==> config.mk <==
export PLATFORM = asap7
export DESIGN_NAME = exc_ctrl_flat
export DESIGN_NICKNAME = d
export VERILOG_FILES = /design/src/rtl/exc_ctrl_if.sv /design/src/rtl/exc_ctrl.sv /design/src/flat_wrapper.sv
export SDC_FILE = /design/constraint.sdc
export NUM_CORES = 1
export LEC_CHECK = 0
export ABC_AREA = 1
export BUFFER_PORTS_ARGS = -buffer_cell BUFx4_ASAP7_75t_R
export CAP_MARGIN = 10
export CORE_UTILIZATION = 48
export CORNER = TC
export CTS_CLUSTER_SIZE = 10
export DETAILED_ROUTE_END_ITERATION = 6
export PLACE_DENSITY = 0.86
export RECOVER_POWER = 50
export SYNTH_ARGS = -nofsm -noshare
export SYNTH_HDL_FRONTEND = slang
export SYNTH_SLANG_ARGS = --single-unit
==> constraint.sdc <==
# times in ps, capacitances in fF
create_clock -name clk -period 330 [get_ports clk]
set_clock_uncertainty 20 [all_clocks]
set_input_delay 33 -clock clk [delete_from_list [all_inputs] [get_ports clk]]
set_output_delay 33 -clock clk [all_outputs]
set_load 1 [all_outputs]
==> src/rtl/exc_ctrl_if.sv <==
// exc_ctrl_if: MEM-stage exception flags, CP0 mtc0/mfc0 bus and flush/redirect
// outputs of the exception controller. slave = controller, master = pipeline.
interface exc_ctrl_if;
    logic        stall_in;
    logic        mem_valid;
    logic [31:0] mem_pc;
    logic        mem_delay_slot;
    logic        syscall_flag;
    logic        break_flag;
    logic        eret_flag;
    logic        ri_flag;
    logic        ov_flag;
    logic        adel_flag;
    logic        ades_flag;
    logic [31:0] bad_addr;
    logic [5:0]  hw_int;
    logic        cp0_we;
    logic [4:0]  cp0_waddr;
    logic [31:0] cp0_wdata;
    logic [4:0]  cp0_raddr;
    logic [31:0] cp0_rdata;
    logic        flush;
    logic        redirect_valid;
    logic [31:0] redirect_pc;
    logic        busy;
    logic [31:0] epc;
    logic [31:0] status;
    logic [31:0] cause;
    logic [31:0] badvaddr;

    modport slave (
        input  stall_in, mem_valid, mem_pc, mem_delay_slot,
        input  syscall_flag, break_flag, eret_flag,
        input  ri_flag, ov_flag, adel_flag, ades_flag,
        input  bad_addr, hw_int,
        input  cp0_we, cp0_waddr, cp0_wdata, cp0_raddr,
        output cp0_rdata, flush, redirect_valid, redirect_pc, busy,
        output epc, status, cause, badvaddr
    );

    modport master (
        output stall_in, mem_valid, mem_pc, mem_delay_slot,
        output syscall_flag, break_flag, eret_flag,
        output ri_flag, ov_flag, adel_flag, ades_flag,
        output bad_addr, hw_int,
        output cp0_we, cp0_waddr, cp0_wdata, cp0_raddr,
        input  cp0_rdata, flush, redirect_valid, redirect_pc, busy,
        input  epc, status, cause, badvaddr
    );
endinterface

==> src/rtl/exc_ctrl.sv <==
// exc_ctrl: MIPS exception/interrupt controller at the MEM boundary.
// Ports: clk, rst_n (async, active low), bus (exc_ctrl_if.slave): MEM flags in,
// CP0 read/write bus, flush/redirect/busy and CP0 register state out.
module exc_ctrl #(
    parameter logic [31:0] EXC_VECTOR   = 32'hBFC0_0380,
    parameter int unsigned FLUSH_CYCLES = 1,
    parameter logic [31:0] STATUS_RST   = 32'h0040_0000
) (
    input logic       clk,
    input logic       rst_n,
    exc_ctrl_if.slave bus
);

    typedef enum logic [1:0] {
        S_IDLE,
        S_FLUSH,
        S_REDIR
    } state_t;

    state_t      r_state;
    state_t      w_next;
    logic [2:0]  r_cnt;
    logic [31:0] r_status;
    logic [31:0] r_cause;
    logic [31:0] r_epc;
    logic [31:0] r_badvaddr;
    logic [31:0] r_target;

    logic        w_int_req;
    logic        w_any;
    logic        w_accept;
    logic        w_is_eret;
    logic        w_is_addr;
    logic [4:0]  w_code;

    // Interrupts only when globally enabled and not already in an exception.
    assign w_int_req = r_status[0] & ~r_status[1]
                     & (|(r_cause[15:8] & r_status[15:8]));

    assign w_any = w_int_req | bus.adel_flag | bus.ades_flag
                 | bus.ri_flag | bus.ov_flag | bus.syscall_flag
                 | bus.break_flag | bus.eret_flag;

    assign w_accept = (r_state == S_IDLE) & ~bus.stall_in
                    & bus.mem_valid & w_any;

    // Fixed-priority winner; eret is lowest and carries no ExcCode.
    always_comb begin
        w_code    = 5'd0;
        w_is_eret = 1'b0;
        w_is_addr = 1'b0;
        if (w_int_req) begin
            w_code = 5'd0;
        end else if (bus.adel_flag) begin
            w_code    = 5'd4;
            w_is_addr = 1'b1;
        end else if (bus.ades_flag) begin
            w_code    = 5'd5;
            w_is_addr = 1'b1;
        end else if (bus.ri_flag) begin
            w_code = 5'd10;
        end else if (bus.ov_flag) begin
            w_code = 5'd12;
        end else if (bus.syscall_flag) begin
            w_code = 5'd8;
        end else if (bus.break_flag) begin
            w_code = 5'd9;
        end else begin
            w_is_eret = 1'b1;
        end
    end

    always_comb begin
        w_next = r_state;
        case (r_state)
            S_IDLE:  if (w_accept) w_next = S_FLUSH;
            S_FLUSH: if (r_cnt == 3'd1) w_next = S_REDIR;
            S_REDIR: w_next = S_IDLE;
            default: w_next = S_IDLE;
        endcase
    end

    always_ff @(posedge clk or negedge rst_n) begin
        if (!rst_n) begin
            r_state  <= S_IDLE;
            r_cnt    <= 3'd0;
            r_target <= 32'd0;
        end else begin
            r_state <= w_next;
            if (w_accept) begin
                r_cnt    <= 3'(FLUSH_CYCLES);
                r_target <= w_is_eret ? r_epc : EXC_VECTOR;
            end else if (r_state == S_FLUSH && r_cnt != 3'd1) begin
                r_cnt <= r_cnt - 3'd1;
            end
        end
    end

    // mtc0 first; the exception update later in the block overrides
    // any field both of them touch in the same cycle.
    always_ff @(posedge clk or negedge rst_n) begin
        if (!rst_n) begin
            r_status   <= STATUS_RST;
            r_cause    <= 32'd0;
            r_epc      <= 32'd0;
            r_badvaddr <= 32'd0;
        end else begin
            r_cause[15:10] <= bus.hw_int;
            if (bus.cp0_we) begin
                case (bus.cp0_waddr)
                    5'd12: begin
                        r_status[15:8] <= bus.cp0_wdata[15:8];
                        r_status[1:0]  <= bus.cp0_wdata[1:0];
                    end
                    5'd13: r_cause[9:8] <= bus.cp0_wdata[9:8];
                    5'd14: r_epc <= bus.cp0_wdata;
                    default: ;
                endcase
            end
            if (w_accept) begin
                if (w_is_eret) begin
                    r_status[1] <= 1'b0;
                end else begin
                    if (!r_status[1]) begin
                        r_epc <= bus.mem_delay_slot ? bus.mem_pc - 32'd4
                                                    : bus.mem_pc;
                        r_cause[31] <= bus.mem_delay_slot;
                    end
                    r_status[1]  <= 1'b1;
                    r_cause[6:2] <= w_code;
                    if (w_is_addr) r_badvaddr <= bus.bad_addr;
                end
            end
        end
    end

    assign bus.flush          = (r_state != S_IDLE);
    assign bus.busy           = (r_state != S_IDLE);
    assign bus.redirect_valid = (r_state == S_REDIR);
    assign bus.redirect_pc    = (r_state == S_REDIR) ? r_target : 32'd0;

    assign bus.epc      = r_epc;
    assign bus.status   = r_status;
    assign bus.cause    = r_cause;
    assign bus.badvaddr = r_badvaddr;

    always_comb begin
        case (bus.cp0_raddr)
            5'd8:    bus.cp0_rdata = r_badvaddr;
            5'd12:   bus.cp0_rdata = r_status;
            5'd13:   bus.cp0_rdata = r_cause;
            5'd14:   bus.cp0_rdata = r_epc;
            default: bus.cp0_rdata = 32'd0;
        endcase
    end

endmodule

==> src/flat_wrapper.sv <==
// flat-port wrapper written by rule: the top's interface ports become plain ports
module exc_ctrl_flat 
#(
    parameter logic [31:0] EXC_VECTOR   = 32'hBFC0_0380,
    parameter int unsigned FLUSH_CYCLES = 1,
    parameter logic [31:0] STATUS_RST   = 32'h0040_0000
)
  (clk, rst_n, bus_stall_in, bus_mem_valid, bus_mem_pc, bus_mem_delay_slot, bus_syscall_flag, bus_break_flag, bus_eret_flag, bus_ri_flag, bus_ov_flag, bus_adel_flag, bus_ades_flag, bus_bad_addr, bus_hw_int, bus_cp0_we, bus_cp0_waddr, bus_cp0_wdata, bus_cp0_raddr, bus_cp0_rdata, bus_flush, bus_redirect_valid, bus_redirect_pc, bus_busy, bus_epc, bus_status, bus_cause, bus_badvaddr);
  exc_ctrl_if bus_i ();
  input logic clk;
  input logic rst_n;
  input wire logic [$bits(bus_i.stall_in)-1:0] bus_stall_in;
  input wire logic [$bits(bus_i.mem_valid)-1:0] bus_mem_valid;
  input wire logic [$bits(bus_i.mem_pc)-1:0] bus_mem_pc;
  input wire logic [$bits(bus_i.mem_delay_slot)-1:0] bus_mem_delay_slot;
  input wire logic [$bits(bus_i.syscall_flag)-1:0] bus_syscall_flag;
  input wire logic [$bits(bus_i.break_flag)-1:0] bus_break_flag;
  input wire logic [$bits(bus_i.eret_flag)-1:0] bus_eret_flag;
  input wire logic [$bits(bus_i.ri_flag)-1:0] bus_ri_flag;
  input wire logic [$bits(bus_i.ov_flag)-1:0] bus_ov_flag;
  input wire logic [$bits(bus_i.adel_flag)-1:0] bus_adel_flag;
  input wire logic [$bits(bus_i.ades_flag)-1:0] bus_ades_flag;
  input wire logic [$bits(bus_i.bad_addr)-1:0] bus_bad_addr;
  input wire logic [$bits(bus_i.hw_int)-1:0] bus_hw_int;
  input wire logic [$bits(bus_i.cp0_we)-1:0] bus_cp0_we;
  input wire logic [$bits(bus_i.cp0_waddr)-1:0] bus_cp0_waddr;
  input wire logic [$bits(bus_i.cp0_wdata)-1:0] bus_cp0_wdata;
  input wire logic [$bits(bus_i.cp0_raddr)-1:0] bus_cp0_raddr;
  output wire logic [$bits(bus_i.cp0_rdata)-1:0] bus_cp0_rdata;
  output wire logic [$bits(bus_i.flush)-1:0] bus_flush;
  output wire logic [$bits(bus_i.redirect_valid)-1:0] bus_redirect_valid;
  output wire logic [$bits(bus_i.redirect_pc)-1:0] bus_redirect_pc;
  output wire logic [$bits(bus_i.busy)-1:0] bus_busy;
  output wire logic [$bits(bus_i.epc)-1:0] bus_epc;
  output wire logic [$bits(bus_i.status)-1:0] bus_status;
  output wire logic [$bits(bus_i.cause)-1:0] bus_cause;
  output wire logic [$bits(bus_i.badvaddr)-1:0] bus_badvaddr;
  assign bus_i.stall_in = bus_stall_in;
  assign bus_i.mem_valid = bus_mem_valid;
  assign bus_i.mem_pc = bus_mem_pc;
  assign bus_i.mem_delay_slot = bus_mem_delay_slot;
  assign bus_i.syscall_flag = bus_syscall_flag;
  assign bus_i.break_flag = bus_break_flag;
  assign bus_i.eret_flag = bus_eret_flag;
  assign bus_i.ri_flag = bus_ri_flag;
  assign bus_i.ov_flag = bus_ov_flag;
  assign bus_i.adel_flag = bus_adel_flag;
  assign bus_i.ades_flag = bus_ades_flag;
  assign bus_i.bad_addr = bus_bad_addr;
  assign bus_i.hw_int = bus_hw_int;
  assign bus_i.cp0_we = bus_cp0_we;
  assign bus_i.cp0_waddr = bus_cp0_waddr;
  assign bus_i.cp0_wdata = bus_cp0_wdata;
  assign bus_i.cp0_raddr = bus_cp0_raddr;
  assign bus_cp0_rdata = bus_i.cp0_rdata;
  assign bus_flush = bus_i.flush;
  assign bus_redirect_valid = bus_i.redirect_valid;
  assign bus_redirect_pc = bus_i.redirect_pc;
  assign bus_busy = bus_i.busy;
  assign bus_epc = bus_i.epc;
  assign bus_status = bus_i.status;
  assign bus_cause = bus_i.cause;
  assign bus_badvaddr = bus_i.badvaddr;
  exc_ctrl #(.EXC_VECTOR(EXC_VECTOR), .FLUSH_CYCLES(FLUSH_CYCLES), .STATUS_RST(STATUS_RST)) u_core (.clk(clk), .rst_n(rst_n), .bus(bus_i));
endmodule
-- After elaboration in Yosys (flattened, before gate mapping)
Cells that the tools add are included.
- logic and storage cells: 92
- bits of input ports: 125
- bits in registers: 125
- output and inout bits: 195
- add/sub/neg operators: 2
- reduce and logical (&&, ||, !) cells: 14
- eq/ne operators: 13
- bitwise operators: 16
- mux-type cells: 35
- operators by type and width (operator ; count):
    32-bit 2-to-1 mux ; 8
    32-bit case mux with 4 select lines ; 1
    5-bit by 4-bit equality test with 1-bit output, second input constant ; 7
    32-bit by 3-bit subtractor with 32-bit output, second input constant ; 1
    5-bit 2-to-1 mux ; 6
    1-bit 2-to-1 mux ; 12
    2-bit AND reduction ; 5
    8-bit bitwise AND ; 1
    2-bit 2-to-1 mux ; 4
    2-bit nonzero test ; 4
    8-bit OR reduction ; 1
    1-bit OR ; 7
    3-bit 2-to-1 mux ; 2
    3-bit AND reduction ; 2
    1-bit bitwise AND ; 5
    4-bit 2-to-1 mux ; 1
    2-bit by 1-bit != test with 1-bit output, second input constant ; 2
    2-bit case mux with 2 select lines ; 1
    3-bit by 1-bit equality test with 1-bit output, second input constant ; 1
    3-bit by 1-bit != test with 1-bit output, second input constant ; 1
    1-bit inverter ; 3
    3-bit by 1-bit subtractor with 3-bit output, second input constant ; 1
    2-bit by 1-bit equality test with 1-bit output, second input constant ; 1
    2-bit equality test, second input constant ; 1
    2 further kinds ; 2

-- Logic depth before layout (Yosys ltp)
- depth after elaboration: 13
- gate-level depth with buffers: 10

-- Least setup slack after synthesis
No wires, ideal clock.
- path kind: register -> register
- from: register u_core.r_status[14] (netlist: u_core.bus.status[14])
- to: register u_core.r_badvaddr[10] (netlist: u_core.bus.badvaddr[10])
- buffers on the path: 1
- data arrival time: 292.1 ps
- data required time: 283.1 ps
- cell stages (with the launch flop): 10
- slack: -9.0 ps
- cells stage by stage: DFFASRHQNx1 > NOR2x1 > NOR2x1 > NAND2x1 > OAI21x1 > NAND2x1 > OAI21x1 > NOR2x2 > BUFx2 > OAI21x1
- cells in the longest elaborated chain, start to end: 12
- elaborated cells between the ends (all ways): 15
- those cells by class: mux (2); bitwise (11); reduce/logical (2)
- ends and longest elaborated chain (item ; RTL line ; RTL):
    start, declared ; exc_ctrl.sv:23 ; logic [31:0] r_status;
    start signal, assigned ; exc_ctrl.sv:112 ; r_status[15:8] <= bus.cp0_wdata[15:8];
    8-bit bitwise AND * ; exc_ctrl.sv:38 ; & (|(r_cause[15:8] & r_status[15:8]));
    8-bit OR reduction * ; exc_ctrl.sv:38 ;
    1-bit bitwise AND * ; exc_ctrl.sv:38 ;
    1-bit OR (2 in series) ; exc_ctrl.sv:40 ; assign w_any = w_int_req | bus.adel_flag | bus.ades_flag
    1-bit OR (3 in series) ; exc_ctrl.sv:41 ; | bus.ri_flag | bus.ov_flag | bus.syscall_flag
    1-bit OR (2 in series) ; exc_ctrl.sv:42 ; | bus.break_flag | bus.eret_flag;
    1-bit bitwise AND ; exc_ctrl.sv:45 ; & bus.mem_valid & w_any;
    3-bit AND reduction (no line) * ; n/a ;
    end signal, assigned ; exc_ctrl.sv:131 ; if (w_is_addr) r_badvaddr <= bus.bad_addr;
    end, declared ; exc_ctrl.sv:26 ; logic [31:0] r_badvaddr;
Mark *: on every way between the ends. The rest lies on a longest branch, timed or not.
A chain may end at the register's enable or synchronous reset.

-- Worst setup path in the final report
- from: register u_core.r_cause[9] (netlist: u_core.bus.cause[9])
- to: register u_core.r_epc[13] (netlist: u_core.bus.epc[13])
- cells in the longest elaborated chain, start to end: 12
- elaborated cells between the ends (all ways): 14
- those cells by class: mux (3); bitwise (10); reduce/logical (1)
- ends and longest elaborated chain (item ; RTL line ; RTL):
    start, declared ; exc_ctrl.sv:24 ; logic [31:0] r_cause;
    start signal, assigned ; exc_ctrl.sv:115 ; 5'd13: r_cause[9:8] <= bus.cp0_wdata[9:8];
    8-bit bitwise AND * ; exc_ctrl.sv:38 ;
    8-bit OR reduction * ; exc_ctrl.sv:38 ;
    1-bit bitwise AND * ; exc_ctrl.sv:38 ;
    1-bit OR (2 in series) ; exc_ctrl.sv:40 ;
    1-bit OR (3 in series) ; exc_ctrl.sv:41 ;
    1-bit OR (2 in series) ; exc_ctrl.sv:42 ;
    1-bit bitwise AND ; exc_ctrl.sv:45 ;
    32-bit 2-to-1 mux * ; exc_ctrl.sv:120 ; if (w_accept) begin
    end signal, assigned ; exc_ctrl.sv:116 ; 5'd14: r_epc <= bus.cp0_wdata;
    end signal, assigned ; exc_ctrl.sv:125 ; r_epc <= bus.mem_delay_slot ? bus.mem_pc - 32'd4
    end, declared ; exc_ctrl.sv:25 ; logic [31:0] r_epc;
Marked as above.

==> results by group <==
Synth
  • Async set or reset register ratio after synthesis: 100%
  • Count of unique library cells instantiated by Yosys: 31
  • Sequential fraction of the synthesis area: 38.7%
  • Top_reg_cell synth: DFFASRHQNx1
  • Synthesized flop and latch total: 124
  • Mapped Area: 122 sq um
  • Post-synthesis average cell area: ~0.13 sq um
  • Yosys warning count: 1
  • Post-Syn Instances: 963

Routing
  • Drt drc: 0
  • Via-to-Cell Ratio: 6.66
  • DRT iter0 DRCs: roughly 210
  • Drt total wl: 3920 microns
  • Drt wl/cell: between 2 and 2.5 microns
  • Vias: about 12000
  • DRT Pass-1 Iters: 4
  • ANT nets after route: 0

Clocking
  • Clock Tree Buf Depth: 2
  • H-tree Lvls: 4
  • CTS Buf Count: 17
  • Reg clk slew, reported paths: between 15 and 20 ps
  • CTS tree: done
  • # clock sinks: approximately 120
  • Clock latency on the worst-skew pair: 86 ps
  • Clk root buf: BUFx4

Die
  • Die Ht: 17.9 microns
  • Die area: 321 sq um
  • Core footprint: around 250 sq um
  • # IOs: 320
  • Die W: about 18 microns
  • Initial core utilization: roughly 49%
  • Site Rows: 58

STA
  • Final setup TNS: -46.9 ps
  • Fmax: 2.93 GHz
  • Period utilization: 104%
  • Worst-Margin Slew: ~180 ps
  • Fin. max-slew vios: 0
  • Setup ws final: -11.6 ps
  • Hold Vio Cnt, Final: 0
  • Max-slew headroom: 43.4%
  • RSZ-0062 raised after global routing: yes
  • Final Setup Violations: 16
  • Post-layout min period: 342 ps

Pwr
  • Clk pwr share: about 20%
  • Power Density: roughly 13000 nW/um^2
  • Sw Ratio: 37.7%
  • P_int: between 1 and 1.5 mW
  • Max IR drop VDD: 6.79 mV
  • Seq pwr share: between 30% and 40%
  • P_sw: 0.893 mW
  • Leak: 155 nW
  • Comb pwr share: a little under half

Setup path
  • R2R depth: 11
  • Reg2reg start: u_core.bus.cause[9]
  • CP Data Arrival Time: 385 ps
  • CP Launch Type: flip-flop
  • Maximum fanout along the worst path: 24
  • Reg2reg end: u_core.bus.epc[13]
  • Flop-to-flop setup slack: -12 ps
  • Req. time, crit path: 374 ps
  • CP Capture Type: flip-flop
  • Crit Path Class: flip-flop to flip-flop

Layout
  • Layout Nets: approximately 1800
  • Layout cell share with drive strength beyond 1: ~42%
  • Synth-to-layout area growth: 51.8%
  • N_diodes: 0
  • Fillers: roughly 1000

Outcome
  • Violated checks: setup timing
  • Status: finished with violations

Hold path
  • Worst Hold Class: input pin to flip-flop
  • Hold Crit Start: bus_ades_flag
  • Worst Hold Depth: 5
  • Hold EP: u_core.bus.cause[5]

Placed design
  • GPL Wtd Cong: 0.575
  • Port bufs: 278
  • Post-DP HPWL: between 2000 and 3000 microns
  • Pre-CTS setup slack: -3.87 ps

Global route
  • Grt ovf: 0
  • Gr usage total: 14.4%
  • Number of global-route vias before repair: 11000
  • Largest net degree at the start of global routing: 38
  • First-pass GRT wire length: between 5000 and 6000 microns

Flow run
  • MaxCap Viol Count: 0
state kept, by name (all words and copies together) (netlist names):
register / count
u_core.bus.badvaddr: 32
u_core.r_cnt: 3
u_core.bus.cause: 13
u_core.bus.epc: 32
u_core.bus.status: 10
u_core.r_state: 2
u_core.r_target: 32
power groups by stage:
stage | logic (mW) | clock network, mW | registers [mW]
3_5_place_dp | 1.01 | 0 | 0.776
6_report | 1.12 | 0.479 | 0.773
4_1_cts | 1.08 | 0.475 | 0.767
5_1_grt | 1.16 | 0.492 | 0.780
2_1_floorplan | 0.595 | 0 | 0.750
3_3_place_gp | 0.992 | 0 | 0.773
cell usage in the layout (no fill, tap or decap), types with 11 or more instances in the layout:
master	count
TIELOx1	40
INVx1	167
AOI21x1	26
AO21x1	42
BUFx6f	11
BUFx10	21
DFFASRHQNx1	124
OA21x2	18
OAI21x1	102
NAND3x1	18
BUFx2	268
XOR2x2	15
OR4x1	25
AND2x2	19
TIEHIx1	125
NAND2x1	109
NOR2x1	79
BUFx4	279
AND3x1	53
NOR3x1	11
BUFx3	35
AO22x1	19
logic make-up after synthesis:
family | share of synthesized area, %
other | 0.0719
AOI/OAI and AO/OA | 20.9
and+or+nand+nor | 25.5
buffers and inverters | 11.9
xor gates and xnor gates | 3.03
DFF | 38.7
cell usage after synthesis, types with 2 or more instances:
cell           n  area [sq um]
OR4x1         25          2.55
INVx2          2         0.117
AOI22x1        8          1.17
NOR2x1        79          6.91
AO221x1        6         0.875
INVx1        175          7.65
XNOR2x2        8          1.28
AO22x1        19          2.49
AND2x2        19          1.66
NOR3x1        11          1.76
NAND3x1       18          2.89
OA21x2        18          1.84
DFFASRHQNx1  124          47.0
XOR2x2        15          2.41
OAI21x1      102          11.9
OAI22x1        2         0.292
AO21x1        42          3.67
NAND2x1      109          9.54
BUFx3          8         0.700
OR2x2          2         0.175
AND3x1        53          4.64
AOI21x1       26          3.03
BUFx2         80          5.83
OR3x1          5         0.437
worst max-delay path, stage by stage, from the launching register on:
cell	delay, ps
DFFASRHQNx1	67
BUFx3	25
BUFx3	17
OAI22x1	11
NOR2x1	16
AOI21x1	17
OAI21x1	26
NOR2x1	17
BUFx8	39
NAND2x1	26
NAND2x1	15
NAND2x1	13
final cells by class:
type                            count  area [sq um]  area share (%)
Inverter                          177          7.95            4.30
Sequential cell                   124          47.0            25.5
Clock inverter                     11          1.01           0.545
Tap cell                          116          3.38            1.83
Multi-Input combinational cell    571          60.1            32.6
Timing Repair Buffer              600          53.8            29.2
Clock buffer                       21          4.13            2.23
Tie cell                          165          7.22            3.91
routing by layer:
metal  GRT usage (%)  up-vias  routed length [microns]
M7                 0        -                        0
M6                 0        0                        0
M5              5.13        0                      220
M4              5.25      244                      541
M3              30.6     1151                     2010
M2              29.3     6226                     1140
M1                 -     4259                        -
stage by stage:
stage                     hold WS (ps)  total power [mW]  utilization (%)  instance area (sq um)  cells
after floorplan                  -8.16              1.34                -                    129   1126
after global routing              1.31              2.43             74.3                    185   1785
after CTS                         1.28              2.32             73.7                    183   1774
after detailed placement          25.6              1.78             63.8                    158   1476
final                            0.721              2.37             74.3                    185   1785
after global placement            25.6              1.77             63.8                    158   1476
how the worst max path moves through the flow:
| stage | from | end | slack, ps | depth (start not counted) |
|---|---|---|---|---|
| 2_1_floorplan | u_core.bus.status[14] | u_core.r_target[0] | -4 | 9 |
| 3_3_place_gp | u_core.bus.status[15] | u_core.r_target[9] | 2 | 9 |
| 3_5_place_dp | u_core.bus.status[15] | u_core.r_target[29] | -4 | 9 |
| 4_1_cts | u_core.bus.status[8] | bus_cp0_rdata[8] | 0.1 | 6 |
| 5_1_grt | u_core.bus.status[15] | u_core.bus.epc[13] | -21 | 11 |
| 6_report | u_core.bus.cause[9] | u_core.bus.epc[13] | -12 | 11 |
timing repair:
action                                  in CTS  in global routing
hold buffers                               263                  0
pin swaps                                    0                  1
endpoints found under the setup margin      49                104
resized for setup                            7                 25
cloned                                       0                  2
setup buffers                                3                  9
hold endpoints to repair                   126                  0
Note: power is estimated with default switching activity, not from simulation.
